===== src/rtl/uart_pkg.sv =====
// rtl/uart_pkg.sv - shared UART constants, receiver state encoding and vote helper
package uart_pkg;

  localparam int CLKS_PER_BIT_115200_12MHZ = 104;
  localparam int DATA_BITS = 8;

  typedef enum logic [2:0] {
    IDLE      = 3'd0,
    START     = 3'd1,
    DATA      = 3'd2,
    STOP      = 3'd3,
    WAIT_IDLE = 3'd4
  } rx_state_e;

  function automatic logic maj3(input logic a, input logic b, input logic c);
    return (a & b) | (a & c) | (b & c);
  endfunction

endpackage


===== src/rtl/uart_rx_sync.sv =====
// rtl/uart_rx_sync.sv - rxd synchroniser chain, resets to the idle (high) line level
module uart_rx_sync #(
  parameter int STAGES = 2
) (
  input  logic clk,
  input  logic rst,
  input  logic rxd_i,
  output logic rxd_s_o
);

  logic [STAGES-1:0] sync_q;

  always_ff @(posedge clk or posedge rst) begin
    if (rst) begin
      sync_q <= '1;
    end else begin
      sync_q <= {sync_q[STAGES-2:0], rxd_i};
    end
  end

  assign rxd_s_o = sync_q[STAGES-1];

endmodule


===== src/rtl/uart_rx.sv =====
// rtl/uart_rx.sv - 8N1 receiver with 3-sample majority vote around each bit centre
module uart_rx
  import uart_pkg::*;
#(
  parameter int CLKS_PER_BIT = CLKS_PER_BIT_115200_12MHZ,
  parameter int SYNC_STAGES  = 2
) (
  input  logic                 clk,
  input  logic                 rst,
  input  logic                 rxd,
  output logic [DATA_BITS-1:0] rx_byte,
  output logic                 rx_valid,
  output logic                 rx_frame_err,
  output logic                 rx_busy
);

  localparam int CNT_W = $clog2(CLKS_PER_BIT);
  localparam int H     = CLKS_PER_BIT / 2;
  localparam logic [CNT_W-1:0] CNT_S0   = CNT_W'(H - 1);
  localparam logic [CNT_W-1:0] CNT_S1   = CNT_W'(H);
  localparam logic [CNT_W-1:0] CNT_DEC  = CNT_W'(H + 1);
  localparam logic [CNT_W-1:0] CNT_LAST = CNT_W'(CLKS_PER_BIT - 1);
  localparam logic [2:0]       LAST_BIT = 3'(DATA_BITS - 1);

  rx_state_e              state_q;
  logic [CNT_W-1:0]       cnt_q;
  logic [2:0]             bit_idx_q;
  logic [DATA_BITS-1:0]   shift_q;
  logic [DATA_BITS-1:0]   rx_byte_q;
  logic                   rx_valid_q;
  logic                   rx_frame_err_q;
  logic                   s0_q;
  logic                   s1_q;

  logic rxd_s;
  logic vote_d;
  logic decide;
  logic cnt_last;

  uart_rx_sync #(
    .STAGES (SYNC_STAGES)
  ) u_sync (
    .clk     (clk),
    .rst     (rst),
    .rxd_i   (rxd),
    .rxd_s_o (rxd_s)
  );

  // The third sample is the live synchronised line on the decision edge.
  assign vote_d   = maj3(s0_q, s1_q, rxd_s);
  assign decide   = (cnt_q == CNT_DEC);
  assign cnt_last = (cnt_q == CNT_LAST);

  always_ff @(posedge clk or posedge rst) begin
    if (rst) begin
      state_q        <= IDLE;
      cnt_q          <= '0;
      bit_idx_q      <= '0;
      shift_q        <= '0;
      rx_byte_q      <= '0;
      rx_valid_q     <= 1'b0;
      rx_frame_err_q <= 1'b0;
      s0_q           <= 1'b1;
      s1_q           <= 1'b1;
    end else begin
      rx_valid_q     <= 1'b0;
      rx_frame_err_q <= 1'b0;
      case (state_q)
        IDLE: begin
          cnt_q     <= '0;
          bit_idx_q <= '0;
          if (!rxd_s) begin
            state_q <= START;
          end
        end
        START, DATA, STOP: begin
          cnt_q <= cnt_last ? '0 : cnt_q + CNT_W'(1);
          if (cnt_q == CNT_S0) s0_q <= rxd_s;
          if (cnt_q == CNT_S1) s1_q <= rxd_s;
          case (state_q)
            START: begin
              if (decide && vote_d) begin
                state_q <= IDLE;
              end else if (cnt_last) begin
                state_q   <= DATA;
                bit_idx_q <= '0;
              end
            end
            DATA: begin
              if (decide) shift_q <= {vote_d, shift_q[DATA_BITS-1:1]};
              if (cnt_last) begin
                bit_idx_q <= bit_idx_q + 3'd1;
                if (bit_idx_q == LAST_BIT) state_q <= STOP;
              end
            end
            default: begin
              // Leave at the stop-bit centre so a following start bit is not missed.
              if (decide) begin
                cnt_q <= '0;
                if (vote_d) begin
                  rx_byte_q  <= shift_q;
                  rx_valid_q <= 1'b1;
                  state_q    <= IDLE;
                end else begin
                  rx_frame_err_q <= 1'b1;
                  state_q        <= WAIT_IDLE;
                end
              end
            end
          endcase
        end
        WAIT_IDLE: begin
          cnt_q <= '0;
          if (rxd_s) state_q <= IDLE;
        end
        default: begin
          state_q <= IDLE;
          cnt_q   <= '0;
        end
      endcase
    end
  end

  assign rx_byte      = rx_byte_q;
  assign rx_valid     = rx_valid_q;
  assign rx_frame_err = rx_frame_err_q;
  assign rx_busy      = (state_q != IDLE);

endmodule


===== config.mk =====
export PLATFORM = ihp-sg13g2
export DESIGN_NAME = uart_rx
export DESIGN_NICKNAME = d
export VERILOG_FILES = /design/src/rtl/uart_pkg.sv /design/src/rtl/uart_rx_sync.sv /design/src/rtl/uart_rx.sv
export SDC_FILE = /design/constraint.sdc
export NUM_CORES = 1
export LEC_CHECK = 0
export BUFFER_PORTS_ARGS = -buffer_cell sg13g2_buf_2
export CAP_MARGIN = 40
export CELL_PAD_IN_SITES_DETAIL_PLACEMENT = 1
export CELL_PAD_IN_SITES_GLOBAL_PLACEMENT = 1
export CORE_MARGIN = 20
export CORE_UTILIZATION = 30
export CTS_CLUSTER_DIAMETER = 30
export CTS_CLUSTER_SIZE = 7
export DETAILED_ROUTE_END_ITERATION = 10
export GPL_ROUTABILITY_DRIVEN = 0
export GPL_TIMING_DRIVEN = 0
export PLACE_DENSITY_LB_ADDON = 0.1
export SYNTH_ARGS = -nofsm -noshare
export SYNTH_HDL_FRONTEND = slang
export SYNTH_SLANG_ARGS = --single-unit

===== constraint.sdc =====
create_clock -name clk -period 1.75 [get_ports clk]
set_clock_uncertainty 0.15 [all_clocks]
set_input_delay 0.2625 -clock clk [delete_from_list [all_inputs] [get_ports clk]]
set_output_delay 0.2625 -clock clk [all_outputs]
set_load 0.05 [all_outputs]

==> results.toml, run 1 <==
[placed_design]
dp.cells = 169
dp_hpwl_mm = 3.61
preCtsSetupSlack_ns = 0.0789
port_buffers = 13

[timing]
fin_ws_ns = 0.127
rsz0062_at_grt = "no"
finalCritPeriodShare_pct = 92.8
slew_viol_final = 0
post-route-min-period_ns = 1.62
setup_viol = 0
tns_ns = 0
drv_fanout = 0
slew_headroom_pct = 87.5
hold_viol = 0
fmax_mhz = 616
timing_worst_slew_pin_value_ns = 0.314
hold_ws_ns = 0.0516

[clocking]
path_clk_slew_ns = 0.04
cts_tree = "done"
cts.sinks = 35
cts-root-buf = "buf_4"
cts_setup_buffers = 0
cts_max_path_buffers = 2
htree_levels = 3
clkLatencyLatePin_ns = 0.23
cts_buffers = 9

[routing]
wl_per_cell_um = 26.8
final_antenna_net_count = 0
firstDrtPassIters = 4
dr_total_vias = 1179
drc = 0
viasPerCell = 6.41
wirelength_mm = 4.92
drt_iter0_markers = 71

[global_routing]
grt_pass1_vias = 1310
grt_pass1_wl_mm = 8.05
overflow = 0
grt_usage_pct = 3.78
antenna_found_initial = 0
grt_max_degree = 9

[synth]
postSynthNetCount = 150
yosysWarnings = 1
ys_ff_latch = 35
synth.avg_cell_area_um2 = 20.0
syn-instance-count = 147
syn_area_mm2 = 0.00293
synth_cell_type_count = 28
ys_seq_area_share_pct = 58.4

[die]
start_util_pct = 31.6
nWellTaps = 0
die_x_um = 139
rows = 25
ioPinCount = 14
die_h_um = 139
die-area_mm2 = 0.0193
fp.coreArea_mm2 = 0.00930

[pwr]
leakagePower_nw = 373
internal-power_mw = 1.44
vdd_drop_max_mv = 2.98
comb_power_share_pct = 9.7
pwr-share-clk_pct = 22.2
p_seq_share_pct = 68.1
sw_frac_of_total_pct = 19.8
p_per_area_mw_per_mm2 = 544
switchingPower_mw = 0.355

[setup_path]
cp_max_fo = 8
cp_slowest_stage_delay_ns = 0.22
worstPathArrival_ns = 1.58
critPathLaunchType = "flop"
cp_num_buf_inv = 4
worst_setup_path_end_kind = "flop"
slowest_stage = "mux2_1"
path_class = "reg -> reg"
path_delay_family = "buffers and inverters"
path_cells = "buf_1 > buf_1 > nor2b_1 > and2_1 > and3_1 > buf_4 > buf_1 > mux2_1"
cp_common_cell = "buf_1"
crit_required_ns = 1.71

[cells_and_area]
fill_cells = 656
area_delta_synth_final_pct = 12.6
diodes = 0
nNetsFinal = 184
drive_gt1_share_pct = 15.8
fin_cells = 184

[flow_run]
cap_violations = 0

[worst_hold_path]
hold_class = "reg -> reg"

[outcome]
outcome = "complete, no violations"
cells in the final DEF, fill, tap and decap left out, drive strengths merged, types with 5 or more instances in the layout:
| master | instances |
|---|---|
| nor4 | 5 |
| buf | 35 |
| o21ai | 9 |
| nor2 | 9 |
| inv | 13 |
| a21o | 6 |
| nor3 | 8 |
| dfrbpq | 35 |
| nand2 | 13 |
| mux2 | 18 |
| a21oi | 5 |
state kept, by name, indices dropped and copies added, names as in the netlist:
signal	cells
rx_frame_err	1
cnt_q	7
s1_q	1
u_sync.sync_q	2
s0_q	1
state_q	3
rx_valid	1
rx_byte	8
bit_idx_q	3
shift_q	8
Yosys cell counts:
cell	n	share of area, %
and2_1	4	1.2
or3_2	1	0.49
buf_2	2	0.62
a221oi_1	2	0.99
dfrbpq_1	35	58
nor3_1	7	2.2
nor2_1	9	2.2
or4_1	1	0.49
nand3_1	3	0.93
nor2b_1	2	0.62
buf_1	1	0.25
buf_4	1	0.49
nand2_2	1	0.37
a21oi_1	5	1.5
nand2_1	12	3.0
mux2_1	18	11
xnor2_1	4	2.0
a21o_1	6	2.6
nand3b_1	3	1.3
nand4_1	2	0.74
nor4_1	5	1.9
nor3_2	1	0.56
and3_1	1	0.43
o21ai_1	9	2.8
or2_1	2	0.62
nand2b_1	1	0.31
a22oi_1	1	0.37
inv_1	8	1.5
worst register-to-register path: stages, from the launching register on:
cell      delay [ns]
dfrbpq_1        0.17
buf_1           0.09
buf_1           0.15
nor2b_1         0.15
and2_1          0.15
and3_1          0.12
buf_4           0.09
buf_1           0.21
mux2_1          0.22
power by group through the flow:
stage               Clock, mW  Sequential, mW  Combinational [mW]
floorplan                   0            1.22               0.135
global placement            0            1.23               0.163
detailed placement          0            1.24               0.172
CTS                     0.412            1.22               0.175
global route            0.443            1.23               0.198
finish                  0.399            1.22               0.173
repair_timing:
item                                    4_1_cts  5_1_grt
hold buffers                                  1        0
hold endpoints to repair                      1        0
resized for setup                             0        1
endpoints found under the setup margin        0        8
per-stage QoR:
step | area (um^2) | power, mW | utilization [%]
finish | 3300 | 1.80 | 35.5
global route | 3300 | 1.87 | 35.5
CTS | 3290 | 1.81 | 35.4
detailed placement | 3120 | 1.41 | 33.5
global placement | 3050 | 1.40 | 32.8
floorplan | 2930 | 1.36 | -
cells by family after synthesis:
logic type | Yosys count | share of synthesized area, %
simple gates | 55 | 17.3
flops | 35 | 58.4
compound gates | 23 | 8.29
mux | 18 | 11.1
buf+inv | 12 | 2.84
xor+xnor | 4 | 1.98
path summary, 6_finish.rpt:
| check | endpoint | depth (start not counted) | start | slack [ns] |
|---|---|---|---|---|
| max in group asynchronous | rx_byte[1]$_DFFE_PP0P_ | 5 | rst | 0.59 |
| min reg2reg | u_sync.sync_q[1]$_DFF_PP1_ | 0 | u_sync.sync_q[0]$_DFF_PP1_ | 0.05 |
| min in group asynchronous | cnt_q[3]$_DFF_PP0_ | 3 | rst | 0.37 |
| max reg2reg | rx_byte[3]$_DFFE_PP0P_ | 8 | state_q[2]$_DFFE_PP0P_ | 0.13 |
| max | rx_byte[3]$_DFFE_PP0P_ | 8 | state_q[2]$_DFFE_PP0P_ | 0.13 |
| min | u_sync.sync_q[1]$_DFF_PP1_ | 0 | u_sync.sync_q[0]$_DFF_PP1_ | 0.05 |
metal layers:
metal	up-vias	track usage, %	routed length (um)
Metal5	-	0	0
Metal2	550	9.26	2690
Metal1	619	-	-
Metal3	10	6.22	2180
Metal4	0	0	54
cell type report:
class / instances / area [um^2] / area share [%]
inverters: 8 / 43.5 / 1.32
plain buffers: 4 / 39.9 / 1.21
repair buffers: 23 / 200 / 6.04
clock inverters: 5 / 27.2 / 0.824
flip-flops and latches: 35 / 1710 / 51.9
multi-input cells: 100 / 1150 / 34.7
clock buffers: 9 / 131 / 3.96
No activity file was read; power rests on OpenSTA's default activity.
==> run 2: changes to the inputs <==
- CORE_UTILIZATION: 30 -> 25
- PLACE_DENSITY: unset -> 0.54
- PLACE_DENSITY_LB_ADDON: 0.1 -> unset
==> results.toml, run 2 (synthesized netlist as in run 1, its figures left out) <==
[clocking]
cts_tree = "done"
cts_setup_buffers = 0
cts_max_path_buffers = 2
clkLatencyLatePin_ns = 0.23
cts_buffers = 9
htree_levels = 3
cts-root-buf = "buf_4"
path_clk_slew_ns = 0.04
cts.sinks = 35

[cells_and_area]
fill_cells = 771
nNetsFinal = 185
final-seq-area_mm2 = 0.00171
area_delta_synth_final_pct = 12.8
layout_commonest_cell = "dfrbpq_1"
layout_common_cells = "dfrbpq_1 (35), mux2_1 (18), buf_2 (15), inv_1 (13), nand2_1 (12)"
multi_input_area_mm2 = 0.00115
diodes = 0
drive_gt1_share_pct = 15.7
design_area_mm2 = 0.00331
fin_cells = 185

[timing]
fmax_mhz = 632
slew_headroom_pct = 88.3
setup_viol = 0
slew_viol_final = 0
timing_worst_slew_pin_value_ns = 0.292
finalCritPeriodShare_pct = 90.5
drv_fanout = 0
post-route-min-period_ns = 1.58
tns_ns = 0
rsz0062_at_grt = "no"
hold_viol = 0

[die]
rows = 27
start_util_pct = 26.6
die-area_mm2 = 0.0220
nWellTaps = 0
ioPinCount = 14
fp.coreArea_mm2 = 0.0110
die_x_um = 148
die_h_um = 148

[pwr]
p_per_area_mw_per_mm2 = 543
fin_total_pwr_mw = 1.80
leakagePower_nw = 480
vdd_drop_max_mv = 4.16

[global_routing]
grt_max_degree = 9
grt_usage_pct = 3.40
overflow = 0
grt_pass1_vias = 1291
antenna_found_initial = 0
grt_pass1_wl_mm = 8.19

[setup_path]
cp_max_fo = 8
crit_required_ns = 1.70
worst_setup_path_end_kind = "flop"
critPathLaunchType = "flop"
worstPathArrival_ns = 1.54
path_class = "reg -> reg"

[placed_design]
dpl_cell_area_mm2 = 0.00312
port_buffers = 13
dp_hpwl_mm = 3.82
dp.cells = 170

[routing]
viasPerCell = 6.46
drt_iter0_markers = 47
wl_per_cell_um = 27.1
drc = 0
wl_metal4_um = 92
metal2_length_mm = 2.61
dr_total_vias = 1195
wirelength_mm = 5.02
firstDrtPassIters = 4
route.top_layer_used = "Metal4"
wl_metal3_mm = 2.32
final_antenna_net_count = 0

[flow_run]
cap_violations = 0

[worst_hold_path]
hold_class = "reg -> reg"

[outcome]
outcome = "complete, no violations"
## run 2: final timing paths
kind                                       startpoint                         end  slack, ns  cells past startpoint
setup reg to reg               state_q[2]$_DFFE_PP0P_      rx_byte[6]$_DFFE_PP0P_       0.17                      8
max in group asynchronous                         rst      shift_q[1]$_DFFE_PP0P_       0.50                      6
setup / recovery               state_q[2]$_DFFE_PP0P_      rx_byte[6]$_DFFE_PP0P_       0.17                      8
hold reg to reg            u_sync.sync_q[0]$_DFF_PP1_  u_sync.sync_q[1]$_DFF_PP1_       0.05                      0
min in group asynchronous                         rst          cnt_q[5]$_DFF_PP0_       0.26                      3
hold / removal             u_sync.sync_q[0]$_DFF_PP1_  u_sync.sync_q[1]$_DFF_PP1_       0.05                      0
## run 2: per-layer routing
layer   track usage (%)  vias up
Metal2             8.07      562
Metal3             5.79       14
Metal5                0        -
Metal1                -      619
Metal4                0        0
## run 2: worst max-delay path: stages (launching register included)
cell and delay [ns]:
dfrbpq_1 0.17, buf_1 0.09, buf_1 0.16, nor2b_1 0.13, and2_1 0.14, and3_1 0.12
buf_4 0.09, buf_1 0.20, mux2_1 0.21
## run 2: final cells by class
class	count	share of cell area, %
flip-flops and latches	35	51.8
multi-input cells	100	34.6
repair buffers	24	6.25
clock buffers	9	3.95
inverters	8	1.32
plain buffers	4	1.21
clock inverters	5	0.822
## run 2: metrics by stage
step	setup slack (ns)	hold WS (ns)	utilization, %
after floorplan	0.504	0.0336	-
after global routing	0.0576	0.0533	30.0
after CTS	0.107	0.0514	29.9
final	0.167	0.0477	30.0
after detailed placement	0.132	0.0373	28.3
after global placement	0.218	0.0373	27.7
## run 2: power breakdown
part           internal, mW  total (mW)  switching, mW
Combinational        0.0740       0.177          0.102
Sequential             1.17        1.23         0.0569
Clock                 0.197       0.393          0.196
## run 2: timing repair
item | 4_1_cts | 5_1_grt
setup endpoints to repair | 0 | 3
hold endpoints to repair | 1 | 0
hold buffers | 1 | 0
resized for setup | 0 | 1
==> run 3: changes to the inputs <==
- clock period: 1.75 -> 1.6 ns (I/O delays scaled with it)
==> results.toml, run 3 (synthesized netlist as in run 1, its figures left out) <==
[routing]
final_antenna_net_count = 0
wl_metal4_um = 102
viasPerCell = 6.48
wl_metal3_mm = 2.34
firstDrtPassIters = 4
wirelength_mm = 5.06
wl_per_cell_um = 26.9
metal2_length_mm = 2.62
route.top_layer_used = "Metal4"
drc = 0
drt_iter0_markers = 43
dr_total_vias = 1218

[timing]
finalCritPeriodShare_pct = 93.6
slew_headroom_pct = 90.5
slew_viol_final = 0
drv_fanout = 0
hold_viol = 0
rsz0062_at_grt = "no"
setup_viol = 0
post-route-min-period_ns = 1.50
timing_worst_slew_pin_value_ns = 0.239
hold_ws_ns = 0.0477
fin_ws_ns = 0.102
fmax_mhz = 668

[placed_design]
dp_hpwl_mm = 3.82
dp.cells = 170
port_buffers = 13
preCtsSetupSlack_ns = -0.0180

[setup_path]
slowest_stage = "mux2_1"
cp_slowest_stage_delay_ns = 0.19
worst_setup_path_end_kind = "flop"
worstPathArrival_ns = 1.45
critPathLaunchType = "flop"
path_cells = "buf_1 > buf_1 > nor2b_1 > and2_1 > and3_1 > buf_4 > buf_2 > mux2_1"
path_class = "reg -> reg"
cp_common_cell = "buf_1"
cp_max_fo = 8
crit_required_ns = 1.55

[cells_and_area]
fin_cells = 188
drive_gt1_share_pct = 16.5
layout_common_cells = "dfrbpq_1 (35), mux2_1 (18), buf_2 (17), inv_1 (13)"
diodes = 0
fill_cells = 772
nNetsFinal = 188
area_delta_synth_final_pct = 13.7
fin_util_pct = 30.3
layout_commonest_cell = "dfrbpq_1"

[worst_hold_path]
hold_class = "reg -> reg"

[clocking]
clkLatencyLatePin_ns = 0.23
cts_max_path_buffers = 2
htree_levels = 3
cts.sinks = 35
path_clk_slew_ns = 0.04
cts-root-buf = "buf_4"
cts_buffers = 9
cts_tree = "done"

[global_routing]
grt_pass1_wl_mm = 8.20
grt_pass1_vias = 1295
overflow = 0
grt_usage_pct = 3.40
grt_max_degree = 9
antenna_found_initial = 0

[pwr]
vdd_drop_max_mv = 4.55
p_per_area_mw_per_mm2 = 589
leakagePower_nw = 478

[die]
ioPinCount = 14
die_h_um = 148
die_x_um = 148
die-area_mm2 = 0.0220
rows = 27
fp.coreArea_mm2 = 0.0110
nWellTaps = 0
start_util_pct = 26.6

[outcome]
outcome = "complete, no violations"

[flow_run]
cap_violations = 0
[run 3: what timing repair did]
action                                  in CTS  in global routing
endpoints found under the setup margin       8                  9
gates resized for setup                      1                  1
hold endpoints to repair                     1                  0
hold buffers                                 1                  0
setup buffers                                0                  3
pin swaps                                    0                  1
[run 3: cell type report]
| type | instances | area, um^2 | share of cell area [%] |
|---|---|---|---|
| Clock inverter | 5 | 27.2 | 0.816 |
| Multi-Input combinational cell | 100 | 1150 | 34.4 |
| Timing Repair Buffer | 27 | 232 | 6.96 |
| Buffer | 4 | 39.9 | 1.20 |
| Clock buffer | 9 | 131 | 3.92 |
| Sequential cell | 35 | 1710 | 51.4 |
| Inverter | 8 | 43.5 | 1.31 |
[run 3: report_power, final]
| part | internal, mW | total [mW] | switching (mW) |
|---|---|---|---|
| clock network | 0.215 | 0.430 | 0.214 |
| registers | 1.28 | 1.34 | 0.0620 |
| logic | 0.0812 | 0.193 | 0.112 |
[run 3: routing by layer]
metal	global-route usage, %	vias to the layer above
Metal5	0	-
Metal4	0	0
Metal3	5.79	15
Metal2	8.07	578
Metal1	-	625
[run 3: path summary, 6_finish.rpt]
path / startpoint / endpoint / slack (ns) / depth (start not counted)
worst max-delay path: state_q[2]$_DFFE_PP0P_ / rx_byte[6]$_DFFE_PP0P_ / 0.10 / 8
worst max register to register: state_q[2]$_DFFE_PP0P_ / rx_byte[6]$_DFFE_PP0P_ / 0.10 / 8
worst min register to register: u_sync.sync_q[0]$_DFF_PP1_ / u_sync.sync_q[1]$_DFF_PP1_ / 0.05 / 0
min in group asynchronous: rst / cnt_q[5]$_DFF_PP0_ / 0.24 / 3
max in group asynchronous: rst / shift_q[1]$_DFFE_PP0P_ / 0.38 / 6
worst min-delay path: u_sync.sync_q[0]$_DFF_PP1_ / u_sync.sync_q[1]$_DFF_PP1_ / 0.05 / 0
[run 3: per-stage QoR]
| step | cell area (um^2) | TNS [ns] | total power [mW] |
|---|---|---|---|
| 3_5_place_dp | 3120 | -0.103 | 1.55 |
| 2_1_floorplan | 2930 | 0 | 1.48 |
| 6_report | 3330 | 0 | 1.96 |
| 5_1_grt | 3330 | 0 | 2.04 |
| 4_1_cts | 3310 | 0 | 1.98 |
| 3_3_place_gp | 3050 | 0 | 1.52 |
[run 3: worst max-delay path: cells and delay by family (launching register included)]
kind          cells  cell delay, ns
buf+inv           4            0.48
simple gates      3            0.39
mux               1            0.19
flops             1            0.17
